<file path="config.mk">
export PLATFORM = asap7
export DESIGN_NAME = ayatsuki_lsu_flat
export DESIGN_NICKNAME = d
export VERILOG_FILES = /design/src/rtl/ayatsuki_lsu_if.sv /design/src/rtl/ayatsuki_lsu.sv /design/src/flat_wrapper.sv
export SDC_FILE = /design/constraint.sdc
export NUM_CORES = 1
export LEC_CHECK = 0
export BUFFER_PORTS_ARGS = -buffer_cell BUFx2_ASAP7_75t_R
export CORE_MARGIN = 2
export CORE_UTILIZATION = 58
export CORNER = TC
export CTS_CLUSTER_SIZE = 24
export DETAILED_ROUTE_END_ITERATION = 8
export PLACE_DENSITY = 0.95
export REMOVE_ABC_BUFFERS = 1
export SETUP_SLACK_MARGIN = 10.0
export SLEW_MARGIN = 0
export SYNTH_ARGS = -nofsm -noshare
export SYNTH_HDL_FRONTEND = slang
export SYNTH_SLANG_ARGS = --single-unit
</file>
<file path="constraint.sdc">
# times in ps, capacitances in fF
create_clock -name clk -period 810 [get_ports clk]
set_input_delay 162 -clock clk [delete_from_list [all_inputs] [get_ports clk]]
set_output_delay 162 -clock clk [all_outputs]
set_load 3 [all_outputs]
</file>
<file path="src/rtl/ayatsuki_lsu_if.sv">
// EX-side request, ctrl stall, data-bus and writeback signals of the load/store unit.
// master = the LSU itself, slave = its environment (EX/ctrl/bus/writeback).
interface ayatsuki_lsu_if #(
    parameter int ADDR_W = 32
);
    logic              req_valid_i;
    logic              req_we_i;
    logic [2:0]        req_type_i;
    logic [ADDR_W-1:0] req_addr_i;
    logic [31:0]       req_wdata_i;
    logic [4:0]        req_rd_i;
    logic              stall_o;
    logic              bus_req_o;
    logic              bus_we_o;
    logic [ADDR_W-1:0] bus_addr_o;
    logic [31:0]       bus_wdata_o;
    logic [3:0]        bus_be_o;
    logic              bus_gnt_i;
    logic              bus_rvalid_i;
    logic [31:0]       bus_rdata_i;
    logic              wb_valid_o;
    logic [4:0]        wb_rd_o;
    logic [31:0]       wb_data_o;
    logic              exc_o;
    logic [1:0]        exc_code_o;

    modport master (
        input  req_valid_i, req_we_i, req_type_i, req_addr_i, req_wdata_i, req_rd_i,
        input  bus_gnt_i, bus_rvalid_i, bus_rdata_i,
        output stall_o, bus_req_o, bus_we_o, bus_addr_o, bus_wdata_o, bus_be_o,
        output wb_valid_o, wb_rd_o, wb_data_o, exc_o, exc_code_o
    );

    modport slave (
        output req_valid_i, req_we_i, req_type_i, req_addr_i, req_wdata_i, req_rd_i,
        output bus_gnt_i, bus_rvalid_i, bus_rdata_i,
        input  stall_o, bus_req_o, bus_we_o, bus_addr_o, bus_wdata_o, bus_be_o,
        input  wb_valid_o, wb_rd_o, wb_data_o, exc_o, exc_code_o
    );
endinterface

</file>
<file path="src/rtl/ayatsuki_lsu.sv">
// Load/store unit: one request in flight over a req/gnt/rvalid bus; aligned, extended load writeback.
// Latency: bus_req one cycle after accept, wb/exc one cycle after completion; stalls EX while busy.
module ayatsuki_lsu #(
    parameter int ADDR_W  = 32,
    parameter int TIMEOUT = 255,
    parameter int TMO_W   = 8
) (
    input  logic          clk,
    input  logic          rst,
    ayatsuki_lsu_if.master lsu
);

    typedef enum logic [1:0] {
        S_IDLE,
        S_REQ,
        S_WAIT
    } state_t;

    typedef struct packed {
        logic              we;
        logic [2:0]        typ;
        logic [ADDR_W-1:0] addr;
        logic [4:0]        rd;
        logic [31:0]       wdata;
        logic [3:0]        be;
    } txn_t;

    localparam logic [TMO_W-1:0] TMO_LAST = TMO_W'(TIMEOUT - 1);

    state_t           state_q, state_d;
    txn_t             txn_q, txn_d;
    logic [TMO_W-1:0] cnt_q, cnt_d;
    logic             wb_valid_q, wb_valid_d;
    logic [4:0]       wb_rd_q, wb_rd_d;
    logic [31:0]      wb_data_q, wb_data_d;
    logic             exc_q, exc_d;
    logic [1:0]       exc_code_q, exc_code_d;

    logic        type_ok, misal, accept, done, stall, tmo_hit;
    logic [1:0]  off;
    logic [3:0]  new_be;
    logic [31:0] new_wdata, ld_shift, ld_data;

    assign tmo_hit = (TIMEOUT != 0) && (cnt_q == TMO_LAST);

    always_comb begin
        type_ok = 1'b0;
        misal   = 1'b0;
        case (lsu.req_type_i)
            3'b000: type_ok = 1'b1;
            3'b001: begin type_ok = 1'b1; misal = lsu.req_addr_i[0]; end
            3'b010: begin type_ok = 1'b1; misal = |lsu.req_addr_i[1:0]; end
            3'b100: type_ok = ~lsu.req_we_i;
            3'b101: begin type_ok = ~lsu.req_we_i; misal = lsu.req_addr_i[0]; end
            default: type_ok = 1'b0;
        endcase
        accept = lsu.req_valid_i & type_ok & ~misal;
    end

    // Store data is replicated across lanes; byte enables pick the live ones.
    always_comb begin
        off = lsu.req_addr_i[1:0];
        case (lsu.req_type_i[1:0])
            2'b00: begin
                new_be    = 4'b0001 << off;
                new_wdata = {4{lsu.req_wdata_i[7:0]}};
            end
            2'b01: begin
                new_be    = 4'b0011 << off;
                new_wdata = {2{lsu.req_wdata_i[15:0]}};
            end
            default: begin
                new_be    = 4'hF;
                new_wdata = lsu.req_wdata_i;
            end
        endcase
    end

    always_comb begin
        ld_shift = lsu.bus_rdata_i >> {txn_q.addr[1:0], 3'b000};
        case (txn_q.typ)
            3'b000:  ld_data = {{24{ld_shift[7]}}, ld_shift[7:0]};
            3'b001:  ld_data = {{16{ld_shift[15]}}, ld_shift[15:0]};
            3'b100:  ld_data = {24'h0, ld_shift[7:0]};
            3'b101:  ld_data = {16'h0, ld_shift[15:0]};
            default: ld_data = lsu.bus_rdata_i;
        endcase
    end

    always_comb begin
        state_d    = state_q;
        txn_d      = txn_q;
        cnt_d      = cnt_q;
        wb_valid_d = 1'b0;
        wb_rd_d    = wb_rd_q;
        wb_data_d  = wb_data_q;
        exc_d      = 1'b0;
        exc_code_d = 2'b00;
        stall      = 1'b0;
        done       = 1'b0;
        case (state_q)
            S_IDLE: begin
                if (accept) begin
                    stall   = 1'b1;
                    state_d = S_REQ;
                    cnt_d   = '0;
                    txn_d   = '{we: lsu.req_we_i, typ: lsu.req_type_i, addr: lsu.req_addr_i,
                                rd: lsu.req_rd_i, wdata: new_wdata, be: new_be};
                end else if (lsu.req_valid_i) begin
                    exc_d      = 1'b1;
                    exc_code_d = !type_ok ? 2'b11 : (lsu.req_we_i ? 2'b10 : 2'b01);
                end
            end
            S_REQ, S_WAIT: begin
                cnt_d = cnt_q + 1'b1;
                done  = (state_q == S_REQ) ? (lsu.bus_gnt_i & lsu.bus_rvalid_i) : lsu.bus_rvalid_i;
                stall = (state_q == S_REQ) | ~lsu.bus_rvalid_i;
                // Completion takes priority over an expiring timeout in the same cycle.
                if (done) begin
                    state_d = S_IDLE;
                end else if (tmo_hit) begin
                    state_d    = S_IDLE;
                    stall      = 1'b0;
                    exc_d      = 1'b1;
                    exc_code_d = 2'b11;
                end else if (state_q == S_REQ && lsu.bus_gnt_i) begin
                    state_d = S_WAIT;
                end
            end
            default: state_d = S_IDLE;
        endcase
        if (done && !txn_q.we) begin
            wb_valid_d = 1'b1;
            wb_rd_d    = txn_q.rd;
            wb_data_d  = ld_data;
        end
    end

    always_ff @(posedge clk) begin
        if (rst) begin
            state_q    <= S_IDLE;
            txn_q      <= '0;
            cnt_q      <= '0;
            wb_valid_q <= 1'b0;
            wb_rd_q    <= '0;
            wb_data_q  <= '0;
            exc_q      <= 1'b0;
            exc_code_q <= '0;
        end else begin
            state_q    <= state_d;
            txn_q      <= txn_d;
            cnt_q      <= cnt_d;
            wb_valid_q <= wb_valid_d;
            wb_rd_q    <= wb_rd_d;
            wb_data_q  <= wb_data_d;
            exc_q      <= exc_d;
            exc_code_q <= exc_code_d;
        end
    end

    assign lsu.stall_o     = stall;
    assign lsu.bus_req_o   = (state_q == S_REQ);
    assign lsu.bus_we_o    = txn_q.we;
    assign lsu.bus_addr_o  = {txn_q.addr[ADDR_W-1:2], 2'b00};
    assign lsu.bus_wdata_o = txn_q.wdata;
    assign lsu.bus_be_o    = txn_q.be;
    assign lsu.wb_valid_o  = wb_valid_q;
    assign lsu.wb_rd_o     = wb_rd_q;
    assign lsu.wb_data_o   = wb_data_q;
    assign lsu.exc_o       = exc_q;
    assign lsu.exc_code_o  = exc_code_q;

endmodule

</file>
<file path="src/flat_wrapper.sv">
// flat-port wrapper written by rule: the top's interface ports become plain ports
module ayatsuki_lsu_flat 
#(
    parameter int ADDR_W  = 32,
    parameter int TIMEOUT = 255,
    parameter int TMO_W   = 8
)
  (clk, rst, lsu_req_valid_i, lsu_req_we_i, lsu_req_type_i, lsu_req_addr_i, lsu_req_wdata_i, lsu_req_rd_i, lsu_bus_gnt_i, lsu_bus_rvalid_i, lsu_bus_rdata_i, lsu_stall_o, lsu_bus_req_o, lsu_bus_we_o, lsu_bus_addr_o, lsu_bus_wdata_o, lsu_bus_be_o, lsu_wb_valid_o, lsu_wb_rd_o, lsu_wb_data_o, lsu_exc_o, lsu_exc_code_o);
  ayatsuki_lsu_if #(.ADDR_W(ADDR_W)) lsu_i ();
  input  logic clk;
  input  logic rst;
  input wire logic [$bits(lsu_i.req_valid_i)-1:0] lsu_req_valid_i;
  input wire logic [$bits(lsu_i.req_we_i)-1:0] lsu_req_we_i;
  input wire logic [$bits(lsu_i.req_type_i)-1:0] lsu_req_type_i;
  input wire logic [$bits(lsu_i.req_addr_i)-1:0] lsu_req_addr_i;
  input wire logic [$bits(lsu_i.req_wdata_i)-1:0] lsu_req_wdata_i;
  input wire logic [$bits(lsu_i.req_rd_i)-1:0] lsu_req_rd_i;
  input wire logic [$bits(lsu_i.bus_gnt_i)-1:0] lsu_bus_gnt_i;
  input wire logic [$bits(lsu_i.bus_rvalid_i)-1:0] lsu_bus_rvalid_i;
  input wire logic [$bits(lsu_i.bus_rdata_i)-1:0] lsu_bus_rdata_i;
  output wire logic [$bits(lsu_i.stall_o)-1:0] lsu_stall_o;
  output wire logic [$bits(lsu_i.bus_req_o)-1:0] lsu_bus_req_o;
  output wire logic [$bits(lsu_i.bus_we_o)-1:0] lsu_bus_we_o;
  output wire logic [$bits(lsu_i.bus_addr_o)-1:0] lsu_bus_addr_o;
  output wire logic [$bits(lsu_i.bus_wdata_o)-1:0] lsu_bus_wdata_o;
  output wire logic [$bits(lsu_i.bus_be_o)-1:0] lsu_bus_be_o;
  output wire logic [$bits(lsu_i.wb_valid_o)-1:0] lsu_wb_valid_o;
  output wire logic [$bits(lsu_i.wb_rd_o)-1:0] lsu_wb_rd_o;
  output wire logic [$bits(lsu_i.wb_data_o)-1:0] lsu_wb_data_o;
  output wire logic [$bits(lsu_i.exc_o)-1:0] lsu_exc_o;
  output wire logic [$bits(lsu_i.exc_code_o)-1:0] lsu_exc_code_o;
  assign lsu_i.req_valid_i = lsu_req_valid_i;
  assign lsu_i.req_we_i = lsu_req_we_i;
  assign lsu_i.req_type_i = lsu_req_type_i;
  assign lsu_i.req_addr_i = lsu_req_addr_i;
  assign lsu_i.req_wdata_i = lsu_req_wdata_i;
  assign lsu_i.req_rd_i = lsu_req_rd_i;
  assign lsu_i.bus_gnt_i = lsu_bus_gnt_i;
  assign lsu_i.bus_rvalid_i = lsu_bus_rvalid_i;
  assign lsu_i.bus_rdata_i = lsu_bus_rdata_i;
  assign lsu_stall_o = lsu_i.stall_o;
  assign lsu_bus_req_o = lsu_i.bus_req_o;
  assign lsu_bus_we_o = lsu_i.bus_we_o;
  assign lsu_bus_addr_o = lsu_i.bus_addr_o;
  assign lsu_bus_wdata_o = lsu_i.bus_wdata_o;
  assign lsu_bus_be_o = lsu_i.bus_be_o;
  assign lsu_wb_valid_o = lsu_i.wb_valid_o;
  assign lsu_wb_rd_o = lsu_i.wb_rd_o;
  assign lsu_wb_data_o = lsu_i.wb_data_o;
  assign lsu_exc_o = lsu_i.exc_o;
  assign lsu_exc_code_o = lsu_i.exc_code_o;
  ayatsuki_lsu #(.ADDR_W(ADDR_W), .TIMEOUT(TIMEOUT), .TMO_W(TMO_W)) u_core (.clk(clk), .rst(rst), .lsu(lsu_i));
endmodule
</file>
==> results.md, run 1 <==
Clock network:
- Once the clock tree was built, the setup fixing pass inserted 0 buffers.
- Clock latency on the worst-skew pair, taken at its later pin, is 83 ps.
- The tree is rooted in a BUFx4_ASAP7_75t_R.
- The TritonCTS clock tree is done.
- After clock tree synthesis, the clock-pin slew on the worst setup and hold paths is 15 ps.
- The count of hold-fix buffers inserted at cts is 0.
- The clock passes through at most 2 buffers.
- The TritonCTS sink count is 128.
- The clock tree synthesis step divided the H-tree into 4 levels.
- After clock tree synthesis, the repair step resized 0 gates.
- Counting the buffers created by CTS gives 17.

Power and ir drop:
- The switching share of total power is 0.261.
- In this run the power density over the cells is 4680 nW/um2.
- The power dissipated by switching net loads is 139 uW.
- Power comes to about 540 uW.
- The fraction of power consumed by the clock network is 0.418.
- The proportion of power drawn by flip-flops and latches is 0.400.
- The combinational cell fraction of total power is 0.182.
- IR analysis of the VDD net gives a maximum drop of 1.54 mV.
- Summed over all cells, the static leakage comes to ~110 nW.
- The internal power summed over all cells is roughly 400 uW.

Hold path:
- For hold timing, the worst endpoint is u_core.lsu.wb_data_o[6].
- The launch point of the worst hold path is u_core.lsu.wb_data_o[6].
- Counting instances, the worst hold path has a depth of 1.
- The min-delay analysis places its worst path in the category flop to flop.

Timing:
- The time the final worst path needs with I/O delays and setup is 525 ps.
- The setup skew after layout is 4.73 ps.
- The final hold slack is 58.4 ps.
- At the pin with the least slew margin, the transition time is roughly 240 ps.
- The max-slew violation total from the final report is 0.
- The maximum operating frequency is 1910 MHz.
- Setup repair after global routing left no endpoint under its margin.
- The worst pin sits at a relative slew slack of 0.237.
- Dividing the final minimum period by the clock period gives 0.648.
- The setup violation total in the final timing report is 0.
- The total negative setup slack is 0 ps.
- The final hold violation count is 0.

Synth:
- The library cell with the highest instance count after synthesis is INVx1_ASAP7_75t_R.
- The sequential area share after synthesis is 0.377.
- In the synthesized netlist the async set-or-reset flop fraction comes to 0.
- Of the post-synthesis cell area, the dominant cell type holds 0.377.
- The number of unique standard cell types used by synthesis is 32.
- After synthesis the cells add up to 98.9 um2.
- After synthesis the netlist holds a flip-flop and latch count of 128.
- The main flop type after synthesis is DFFHQNx1_ASAP7_75t_R.
- The per-instance average area after synthesis is 0.121 um2.
- By count the netlist is led by INVx1_ASAP7_75t_R (143), DFFHQNx1_ASAP7_75t_R (128), BUFx2_ASAP7_75t_R (110).
- For this run, the number of Yosys warnings is 1.
- The synthesized netlist cell count is 815.
- The synthesized design spends more area on one cell type than any other, namely DFFHQNx1_ASAP7_75t_R.
- By area the synthesized netlist is led by DFFHQNx1_ASAP7_75t_R (38%), OA211x2_ASAP7_75t_R (13%), BUFx2_ASAP7_75t_R (8.1%), INVx1_ASAP7_75t_R (6.3%), NAND2x1_ASAP7_75t_R (5.0%).

Floorplanning:
- The initial utilization of the core area, before any placement, comes to 0.601.
- After floorplanning, the core was divided into 47 placement rows.
- The region available for standard cell placement spans between 150 and 200 um2.
- The floorplan step defined a die boundary enclosing 291 um2.
- From bottom edge to top edge, the die measures 17.1 um.
- The die is 17.1 um wide.
- The count of pins on the block boundary is 222.

Run:
- The max-capacitance violation count is 0.

Detailed routing:
- The first detailed-routing pass ran for 4 iterations.
- After detailed routing, the average wire length per cell comes to between 2 and 2.5 um.
- The total number of vias is 7,516.
- After detailed routing, the number of vias per cell comes to approximately 7.
- In this run the remaining antenna-violating nets after routing total 0.
- The routed wire length is 2.39 mm.
- For this run, design rule violations remaining after detail routing come to 0.
- The starting DRC count in detailed routing is 170.

Critical path:
- In this run the worst path has a maximum fanout of 29.
- STA puts the critical path data required time at approximately 650 ps.
- In this run the register-to-register setup slack is 358 ps.
- The most repeated library cell on the critical path is BUFx2_ASAP7_75t_R.
- STA classifies the critical path endpoint as a primary output.
- The startpoint identified for the worst register-to-register timing path is u_core.txn_q[42].
- Walking the worst path, the cells encountered are BUFx2, OR2x2, AO211x2, AOI21x1, AO221x1, BUFx2.
- The longest individual stage delay on the worst path is about 50 ps.
- The number of buffer and inverter stages on the critical path is 2.
- The number of cells on the worst reg-to-reg path is 5.
- For the worst setup path, the data arrival time is 363 ps.
- The cell family contributing the most delay on the critical path is compound AO/OA/AOI/OAI gates.
- The capture instance of the worst register-to-register path is u_core.lsu.wb_data_o[23].
- STA classifies the critical path startpoint as an input port.
- The cell depth of the worst setup path is 6.
- The worst setup path is of the input port to primary output kind.
- The library cell contributing the largest single delay on the critical path is BUFx2_ASAP7_75t_R.

Global route:
- The number of global-route vias before repair is roughly 7,000.
- The total routing usage reported by global routing is 0.0974.
- Summed over all layers, the global routing overflow is 0.
- The first global-routing pass estimated 3.60 mm of wire.
- Entering global routing, the biggest net connects 95 pins.
- For this run, global-route usage on M3 was measured as 0.177.
- The busiest metal layer after global routing is M2.
- The M4 routing resource usage after global routing is 0.0421.
- The global-route M2 utilization is 0.200.

Placed design:
- In this run the tool buffered the top-level ports with 219 buffer cells.
- The half-perimeter wire length of the detailed placement result is 1.75 mm.
- Including well taps, the total number of placed cells is 1,011.
- Routability-driven placement finished with a final weighted congestion of 0.577.

Outcome:
- The run finished with clean final reports.

Cells and area:
- The number of antenna repair diodes is 0.
- Counting the fill cells in the layout gives 807.
- The fraction of layout cells with a size suffix above 1 is 0.505.
- After the last flow step, the layout net total stands at roughly 1,000.
- The post-route non-filler standard cell count is 1,043.
- Relative to the synthesized area, the layout overhead comes to 15.7%.
## stage by stage
| step | setup WS (ps) | instance area [um2] | util |
|---|---|---|---|
| 6_report | 285 | 114 | 0.696 |
| 3_3_place_gp | 291 | 108 | 0.659 |
| 5_1_grt | 281 | 114 | 0.696 |
| 4_1_cts | 289 | 114 | 0.696 |
| 3_5_place_dp | 290 | 108 | 0.659 |
| 2_1_floorplan | 230 | 89.3 | - |
## cell type report
cell class / count / area, um2 / share of cell area
Clock buffer: 24 / 5.32 / 0.0465
Sequential cell: 128 / 37.3 / 0.326
Tie cell: 2 / 0.0875 / 0.000765
Tap cell: 94 / 2.74 / 0.0240
Inverter: 143 / 6.27 / 0.0548
Clock inverter: 8 / 0.685 / 0.00599
Multi-Input combinational cell: 421 / 45.6 / 0.399
Timing Repair Buffer: 223 / 16.4 / 0.143
## worst max path at each step
stage,startpoint,endpoint,slack [ps]
global route,lsu_req_type_i[1],lsu_stall_o,281
finish,lsu_req_type_i[1],lsu_stall_o,285
global placement,lsu_req_type_i[1],lsu_stall_o,291
CTS,lsu_req_type_i[1],lsu_stall_o,289
floorplan,lsu_req_type_i[2],lsu_stall_o,230
detailed placement,lsu_req_type_i[1],lsu_stall_o,290
## power by group through the flow
stage	combinational [mW]	clock (mW)	sequential, mW
2_1_floorplan	0.0661	0	0.218
3_3_place_gp	0.0960	0	0.219
3_5_place_dp	0.0971	0	0.220
4_1_cts	0.0977	0.225	0.214
5_1_grt	0.102	0.231	0.214
6_report	0.0974	0.224	0.214
## state kept, by name, summed over array words and instances, names as in the netlist
signal and count:
u_core.lsu.bus_wdata_o 32, u_core.lsu.wb_data_o 32, u_core.lsu.bus_addr_o 30, u_core.txn_q 10
u_core.cnt_q 8, u_core.lsu.wb_rd_o 5, u_core.lsu.bus_be_o 4, u_core.lsu.exc_code_o 2
u_core.state_q 2, u_core.lsu.bus_we_o 1, u_core.lsu.exc_o 1, u_core.lsu.wb_valid_o 1
## routing by layer
metal  vias up  wire [um]
M7           -          0
M6           0          0
M5           0        260
M4         179        291
M3         556       1030
M2        3892        800
M1        2889          -
## worst register-to-register path: cells and delay by family (launching register included)
| family | cells | stage delay, ps |
|---|---|---|
| AOI/OAI and AO/OA | 3 | 115 |
| buffers and inverters | 1 | 115 |
| DFF | 1 | 146 |
| and+or+nand+nor | 1 | 56 |
## layout by cell type (no fill, tap or decap), drive strengths merged, types with 8 or more instances in the layout
cell | synthesis | final
OA21 | 24 | 24
OAI21 | 8 | 8
AO21 | 32 | 32
NAND2 | 57 | 57
OA211 | 107 | 107
BUF | 122 | 247
AND2 | 34 | 34
OR2 | 53 | 53
AOI221 | 16 | 16
AOI211 | 17 | 17
INV | 143 | 151
DFFHQN | 128 | 128
OR3 | 29 | 29
AO22 | 22 | 22
## cells by family after synthesis
logic type / Yosys count / synth area share
buffers and inverters: 265 / 0.161
AO/OA/AOI/OAI: 232 / 0.291
AND/OR/NAND/NOR: 188 / 0.168
flip-flops: 128 / 0.377
XOR/XNOR: 1 / 0.00162
other: 1 / 0.000442
Note: power is estimated with default switching activity, not from simulation.
==> run 2: changes to the inputs <==
--- a/config.mk
+++ b/config.mk
@@ -7,11 +7,11 @@
 export LEC_CHECK = 0
 export BUFFER_PORTS_ARGS = -buffer_cell BUFx2_ASAP7_75t_R
 export CORE_MARGIN = 2
-export CORE_UTILIZATION = 58
+export CORE_UTILIZATION = 54
 export CORNER = TC
 export CTS_CLUSTER_SIZE = 24
 export DETAILED_ROUTE_END_ITERATION = 8
-export PLACE_DENSITY = 0.95
+export PLACE_DENSITY = 0.94
 export REMOVE_ABC_BUFFERS = 1
 export SETUP_SLACK_MARGIN = 10.0
 export SLEW_MARGIN = 0
==> constraint.sdc (replaced) <==
# times in ps, capacitances in fF
create_clock -name clk -period 510 [get_ports clk]
set_input_delay 102 -clock clk [delete_from_list [all_inputs] [get_ports clk]]
set_output_delay 102 -clock clk [all_outputs]
set_load 3 [all_outputs]
==> run 2 against run 1 <==
Against the previous run: register-to-register slack got worse by 210 ps; global-route usage is 0.59 points lower; sequential power up 58%; cell count up 1.1%; die area up 5.6%; clock power rose by 54%; clock skew is 1.0 ps higher; utilization shrank 4.9 points; largest power group unchanged.
==> results.md, run 2 (synthesis results as in run 1) <==
Cells and area:
- The library cells used most frequently in the layout, excluding fill and tap cells, are BUFx2_ASAP7_75t_R (220), INVx1_ASAP7_75t_R (142), DFFHQNx1_ASAP7_75t_R (128).
- The number of nets in the layout is 1,053 (+0.67%).
- The synthesis-to-finish area growth is 16.3%.
- The post-route non-filler standard cell count is 1,054 (+1.1%).
- The library cell used most frequently in the layout, excluding fill and tap cells, is BUFx2_ASAP7_75t_R.
- The number of filler instances in the final layout was 886 (+9.8%).
- The number of antenna repair diodes is 0 (unchanged).
- The fraction of layout cells with a size suffix above 1 was 0.508 (+0.00363).

Critical path:
- The signal on the critical path passes through INVx1, AND3x1, AO21x1, AO221x1, BUFx2.
- The worst register-to-register path begins at u_core.state_q[0].
- The longest individual stage delay on the worst path is 79 ps (+29 ps).
- The critical path startpoint is u_core.state_q[1].
- The worst-path maximum fanout is 8 (-72%).
- The number of buffer and inverter stages on the critical path was 2 (unchanged).
- The setup path with the least slack is of type flop to primary output.
- The kind of start point of the critical path is a flop.
- The critical path data required time came to 408 ps (-240 ps).
- Among cell families on the critical path, the largest total delay comes from flip-flops.
- The library cell contributing the largest single delay on the critical path is DFFHQNx1_ASAP7_75t_R.
- The worst path arrival time is 308 ps (-55 ps).
- The worst setup path is captured at a primary output.

Power and ir drop:
- The power dissipated by switching net loads was 223 uW (+60%).
- The leakage power of the design is 108 nW (+0.91%).
- The power per cell area was 7300 nW/um2 (+56%).
- The peak ir drop on the vdd network was 2.86 mV (+86%).
- The fraction of power consumed by the clock network is 0.410 (-0.008).
- The combinational cell fraction of total power is 0.188 (+0.006).
- The total chip power came to 840 uW (+57%).
- The switching share of total power is 0.265 (+0.00459).
- The internal power summed over all cells came to 617 uW (+56%).
- The proportion of power drawn by flip-flops and latches came to 0.402 (+0.002).

Timing:
- The final hold violation count was 0 (unchanged).
- The final worst-path cycle share is 0.804.
- Setup repair after global routing left no endpoint under its margin.
- The setup skew after layout came to 5.73 ps (+1.00 ps).
- The time the final worst path needs with I/O delays and setup is a little over 400 ps.
- The maximum operating frequency is 2440 MHz.
- The total negative setup slack was 0 ps (unchanged).
- The setup violation total in the final timing report is 0 (unchanged).
- The setup slack after layout is 100 ps (-185 ps).
- The final hold slack is 50.5 ps (-7.96 ps).
- The max-slew violation total from the final report came to 0 (unchanged).
- The max-slew headroom at the worst pin was 0.249 (+0.0120).
- The actual slew at the worst max-slew pin is 240 ps (-3.84 ps).

Clock network:
- The TritonCTS sink count is 128 (unchanged).
- The clock-pin transition on the worst setup and hold timing paths came to 16 ps (about the same).
- The clock latency of the later-clocked register in the worst-skew pair is 83 ps (about the same).
- The number of buffers added by the clock tree synthesis step is 17 (unchanged).
- The maximum number of buffers from clock root to sink is 2 (unchanged).
- The number of buffers added for setup after CTS is 0 (unchanged).
- The quantity of gates resized following cts is 0 (unchanged).
- TritonCTS built the clock tree.
- The cell chosen for the clock root is BUFx4_ASAP7_75t_R.
- The count of hold-fix buffers inserted at cts is 0 (unchanged).
- The number of H-tree levels came to 4 (unchanged).

Detailed routing:
- The via count normalized by instance count is 7.04 (-2.3%).
- The count of TritonRoute iterations in the first routing pass came to 3 (-1).
- The final routed wire length divided by cell count is 2.27 um (-0.92%).
- The total number of vias is 7,424 (-1.2%).
- The routed wire length is 2.39 mm (+0.13%).
- The number of remaining DRC errors is 0 (unchanged).
- The number of nets with antenna violations after detailed routing came to 0 (unchanged).
- The starting DRC count in detailed routing is 131 (-23%).

Hold path:
- The launch point of the worst hold path is lsu_bus_rdata_i[23].
- In this run the worst hold path is classified as input port to flop.

Floorplanning:
- The number of core rows was 49 (+4.3%).
- The overall die width is 17.5 um (+2.8%).
- The die span in y was 17.5 um (+2.8%).
- The die footprint was 307 um2 (+5.6%).
- The area of the core is 178 um2 (+8.2%).
- The count of pins on the block boundary is 222 (unchanged).
- The initial cell density of the core came to 0.556 (-0.0454).

Global route:
- The M4 routing resource usage after global routing came to 0.0324 (-0.00969).
- The fraction of M3 tracks used by global routing is 0.177 (-0.000201).
- The layer flagged by global routing as most heavily used is M2.
- The residual overflow from global routing is 0 (unchanged).
- The total routing usage reported by global routing is 0.0915 (-0.00591).
- The number of global-route vias before repair is 6,815 (-2.7%).
- The pin count of the biggest net entering global routing came to 67 (-29%).
- The global-route M2 utilization was 0.180 (-0.0199).
- The global-route wire length before repair came to 3.57 mm (-0.86%).

Placed design:
- The placed instance count is 1,022 (+1.1%).
- The pre-CTS worst setup slack is 105 ps (-185 ps).
- The global placer's final weighted congestion is 0.580 (+0.59%).
- The half-perimeter wire length of the detailed placement result was 1.82 mm (+4.2%).
- The number of buffers inserted by port buffering is 219 (unchanged).

Outcome:
- The flow ran to the end, and the final reports show no timing, DRC or antenna violations.

Run:
- The max-capacitance violation count came to 0 (unchanged).
run 2: worst register-to-register path: stages, from the launching register on:
cell	delay (ps)
DFFHQNx1_ASAP7_75t_R	85
INVx1_ASAP7_75t_R	27
AND3x1_ASAP7_75t_R	28
OA21x2_ASAP7_75t_R	59
OA211x2_ASAP7_75t_R	106
AOI221x1_ASAP7_75t_R	39
run 2: per-stage QoR:
stage | util | cell area, um2
2_1_floorplan | - | 89.3
3_3_place_gp | 0.614 | 109
3_5_place_dp | 0.614 | 109
4_1_cts | 0.647 | 115
5_1_grt | 0.647 | 115
6_report | 0.647 | 115
run 2: cell type report:
| cell class | count | area, um2 | area share |
|---|---|---|---|
| multi-input combinational | 421 | 45.6 | 0.396 |
| sequential | 128 | 37.3 | 0.324 |
| timing repair buffer | 230 | 17.2 | 0.149 |
| inverter | 143 | 6.27 | 0.0545 |
| clock buffer | 24 | 5.04 | 0.0438 |
| tap | 98 | 2.86 | 0.0248 |
| clock inverter | 8 | 0.729 | 0.00634 |
| tie | 2 | 0.0875 | 0.000760 |
run 2: final timing paths:
check	endpoint	slack, ps	depth (start not counted)
max reg2reg	u_core.lsu.wb_data_o[21]	144	5
max	lsu_stall_o	100	5
min reg2reg	u_core.lsu.wb_data_o[4]	58	1
min	u_core.lsu.wb_data_o[23]	50	3
run 2: metal layers:
metal  share of wire  routed length [um]  up-vias
M1                 -                   -     2903
M2              0.33                 782     3804
M3              0.46                1100      524
M4              0.10                 239      193
M5              0.11                 262        0
M6                 0                   0        0
M7                 0                   0        -
run 2: power by group through the flow:
| stage | clock, mW | sequential, mW | combinational (mW) |
|---|---|---|---|
| 2_1_floorplan | 0 | 0.347 | 0.105 |
| 3_3_place_gp | 0 | 0.347 | 0.156 |
| 3_5_place_dp | 0 | 0.347 | 0.158 |
| 4_1_cts | 0.346 | 0.338 | 0.158 |
| 5_1_grt | 0.356 | 0.338 | 0.165 |
| 6_report | 0.344 | 0.338 | 0.158 |
==> run 3: changes to the inputs <==
--- a/config.mk
+++ b/config.mk
@@ -7,11 +7,11 @@
 export LEC_CHECK = 0
 export BUFFER_PORTS_ARGS = -buffer_cell BUFx2_ASAP7_75t_R
 export CORE_MARGIN = 2
-export CORE_UTILIZATION = 54
+export CORE_UTILIZATION = 48
 export CORNER = TC
 export CTS_CLUSTER_SIZE = 24
 export DETAILED_ROUTE_END_ITERATION = 8
-export PLACE_DENSITY = 0.94
+export PLACE_DENSITY = 0.89
 export REMOVE_ABC_BUFFERS = 1
 export SETUP_SLACK_MARGIN = 10.0
 export SLEW_MARGIN = 0
==> constraint.sdc (replaced) <==
# times in ps, capacitances in fF
create_clock -name clk -period 340 [get_ports clk]
set_input_delay 68 -clock clk [delete_from_list [all_inputs] [get_ports clk]]
set_output_delay 68 -clock clk [all_outputs]
set_load 3 [all_outputs]
==> run 3 against run 2 <==
Against the previous run: the flow now finishes with violations (setup timing); non-clock buffer count increased by 20; design area increased by 1.9%; flip-flop and latch count unchanged; utilization decreased by 6.1 points; largest power group unchanged; highest routed layer unchanged.
==> results.md, run 3 (synthesis results as in run 1) <==
Outcome:
- The run finished, with violations left.
- The checks that failed: setup timing.

Critical path:
- The critical path data required time was 272 ps (-136 ps).
- The setup slack on the worst flop-to-flop path is 33 ps (-111 ps).
- The kind of start point of the critical path is a flop.
- The start-to-end type of the worst setup path is flop to primary output.
- The startpoint of the worst register-to-register path is u_core.txn_q[42].
- The critical path endpoint category is a primary output.
- The longest individual stage delay on the worst path is 70 ps (-9 ps).
- The worst-path maximum fanout is 5 (-3).
- The capture instance of the worst register-to-register path is u_core.lsu.wb_data_o[25].
- The worst path arrival time came to 280 ps (-28 ps).
- In this design, the largest share of critical-path delay is due to flip-flops.
- The library cell contributing the largest single delay on the critical path is DFFHQNx2_ASAP7_75t_R.
- Walking the worst path, the cells encountered are BUFx6f, AND3x1, AO21x1, AO221x1, BUFx3.
- The number of buffer and inverter stages on the critical path came to 2 (unchanged).
- The depth of the most critical reg-to-reg path is 5 (unchanged).

Timing:
- The max-slew violation total from the final report is 0 (unchanged).
- For this run, the top clock speed supported by timing is 2870 MHz.
- The setup violation total in the final timing report is 1 (+1).
- The final hold violation count is 0 (unchanged).
- The setup slack after layout is -8.33 ps (-108 ps).
- The time the final worst path needs with I/O delays and setup is about 350 ps.
- The max-slew headroom at the worst pin is 0.653 (+0.404).
- In the finished design, the share of the clock period the worst path needs comes to 1.02.
- Setup repair after global routing could not meet its margin everywhere.
- The setup skew after layout is 5.33 ps (-0.395 ps).
- The actual slew at the worst max-slew pin is 111 ps (-129 ps).

Placed design:
- The number of buffers inserted by port buffering is 219 (unchanged).
- The placed instance count is 1,034 (+1.2%).
- The global placer's final weighted congestion is 0.588 (+1.2%).
- The pre-CTS worst setup slack is 26.8 ps (-78.1 ps).
- The half-perimeter wire length of the detailed placement result is 1.86 mm (+1.8%).

Floorplanning:
- The area of the core is 200 um2 (+13%).
- The initial cell density of the core is 0.494 (-0.0618).
- The die footprint is 337 um2 (+9.6%).
- The die span in y is 18.4 um (+4.7%).
- The overall die width is 18.4 um (+4.7%).
- The count of pins on the block boundary came to 222 (unchanged).
- The number of core rows is 52 (+6.1%).

Detailed routing:
- The starting DRC count in detailed routing is 142 (+8.4%).
- The routed wire length is 2.45 mm (+2.8%).
- The final routed wire length divided by cell count is 2.27 um (+0.29%).
- The via count normalized by instance count is 7.10 (+0.73%).
- The count of TritonRoute iterations in the first routing pass is 4 (+1).
- The number of nets with antenna violations after detailed routing is 0 (unchanged).
- The number of remaining DRC errors was 0 (unchanged).
- The total number of vias is 7,663 (+3.2%).

Power and ir drop:
- The switching share of total power is 0.266 (+0.000682).
- The power dissipated by switching net loads is 337 uW (+51%).
- The leakage power of the design was 112 nW (+3.8%).
- The fraction of power consumed by the clock network is 0.410 (about the same).
- The power per cell area came to 10,800 nW/um2 (+48%).
- The combinational cell fraction of total power came to 0.192 (+0.004).
- The proportion of power drawn by flip-flops and latches was 0.398 (-0.004).
- The internal power summed over all cells is 931 uW (+51%).
- The peak ir drop on the vdd network came to 3.37 mV (+18%).

Global route:
- The number of global-route vias before repair is 7,035 (+3.2%).
- The pin count of the biggest net entering global routing was 74 (+10%).
- The residual overflow from global routing is 0 (unchanged).
- The total routing usage reported by global routing is 0.0846 (-0.00685).
- The global-route wire length before repair is 3.69 mm (+3.5%).

Run:
- The max-capacitance violation count is 0 (unchanged).

Cells and area:
- In the layout the commonest cells are BUFx2_ASAP7_75t_R (218), INVx1_ASAP7_75t_R (141), DFFHQNx1_ASAP7_75t_R (126).
- The synthesis-to-finish area growth is 18.5%.
- The post-route non-filler standard cell count is 1,080 (+2.5%).
- The most frequent standard cell in the layout excluding fill and tap cells is BUFx2_ASAP7_75t_R.
- The number of filler instances in the final layout was 1,013 (+14%).
- The number of antenna repair diodes is 0 (unchanged).
- The number of nets in the layout is 1,073 (+1.9%).
- The fraction of layout cells with a size suffix above 1 came to 0.524 (+0.0152).

Clock network:
- The maximum number of buffers from clock root to sink is 2 (unchanged).
- The TritonCTS sink count was 128 (unchanged).
- The number of H-tree levels came to 4 (unchanged).
- The cell chosen for the clock root is BUFx4_ASAP7_75t_R.
- TritonCTS built the clock tree.
- The number of buffers added by the clock tree synthesis step is 17 (unchanged).
- The clock-pin transition on the worst setup and hold timing paths is 16 ps (about the same).
- The clock latency of the later-clocked register in the worst-skew pair is 85 ps (about the same).

Hold path:
- The class of the tightest hold or removal check is input port to flop.
- The cell count of the worst hold path is 3 (unchanged).
- The worst hold path begins at lsu_bus_rdata_i[16].
- The path with the worst hold slack has its endpoint at u_core.lsu.wb_data_o[16].
run 3: cell count changes in the layout (fill, tap and decap cells not counted), moves of 2 or more:
cell,change
DFFHQNx1_ASAP7_75t_R,-2
BUFx3_ASAP7_75t_R,+20
DFFHQNx2_ASAP7_75t_R,+2
BUFx2_ASAP7_75t_R,-2
run 3: worst min-delay path, stage by stage:
cell and delay (ps):
BUFx2_ASAP7_75t_R 17, NAND2x1_ASAP7_75t_R 11, AOI221x1_ASAP7_75t_R 14
run 3: power by group through the flow:
stage	Combinational, mW	Sequential [mW]	Clock, mW
2_1_floorplan	0.157	0.520	0
3_3_place_gp	0.237	0.518	0
3_5_place_dp	0.240	0.519	0
4_1_cts	0.243	0.505	0.524
5_1_grt	0.254	0.505	0.539
6_report	0.243	0.505	0.520
run 3: area by class of cell:
class / count / area, um2 / share of cell area
repair buffers: 250 / 19.0 / 0.162
multi-input cells: 421 / 45.7 / 0.390
clock inverters: 8 / 0.714 / 0.00610
clock buffers: 24 / 5.09 / 0.0434
inverters: 143 / 6.28 / 0.0536
tie cells: 2 / 0.0875 / 0.000746
flip-flops and latches: 128 / 37.4 / 0.319
well taps: 104 / 3.03 / 0.0259
run 3: routing by layer:
metal | wire length [um] | track usage | part of all wire | vias to the layer above
M1 | - | - | - | 2943
M2 | 814 | 0.163 | 0.33 | 3951
M3 | 1130 | 0.163 | 0.46 | 560
M4 | 254 | 0.0361 | 0.10 | 209
M5 | 255 | 0.0542 | 0.10 | 0
M6 | 0 | 0 | 0 | 0
M7 | 0 | 0 | 0 | -
run 3: worst max-delay path by stage:
stage	start	endpoint	slack, ps	depth (start not counted)
floorplan	u_core.state_q[0]	lsu_stall_o	-59	4
global placement	lsu_req_type_i[0]	u_core.cnt_q[4]	30	7
detailed placement	lsu_req_type_i[0]	u_core.cnt_q[6]	27	7
CTS	u_core.cnt_q[1]	lsu_stall_o	-17	4
global route	u_core.state_q[0]	lsu_stall_o	-18	5
finish	u_core.state_q[0]	lsu_stall_o	-8	5
run 3: what timing repair did:
item | 4_1_cts | 5_1_grt
setup endpoints to repair | 1 | 1
hold buffers | 0 | 0
setup buffers | 5 | 9
endpoints found under the hold margin | 0 | 0
resized for setup | 3 | 3
pin swaps | 3 | 1
run 3: through the flow:
stage / util / setup TNS, ps / area (um2) / total power, mW / hold slack, ps
3_5_place_dp: 0.550 / 0 / 110 / 0.759 / 58.1
4_1_cts: 0.581 / -16.5 / 116 / 1.27 / 13.1
2_1_floorplan: - / -2150 / 89.3 / 0.678 / 55.8
5_1_grt: 0.586 / -18.0 / 117 / 1.30 / 10.5
3_3_place_gp: 0.550 / 0 / 110 / 0.756 / 58.0
6_report: 0.586 / -8.33 / 117 / 1.27 / 14.5
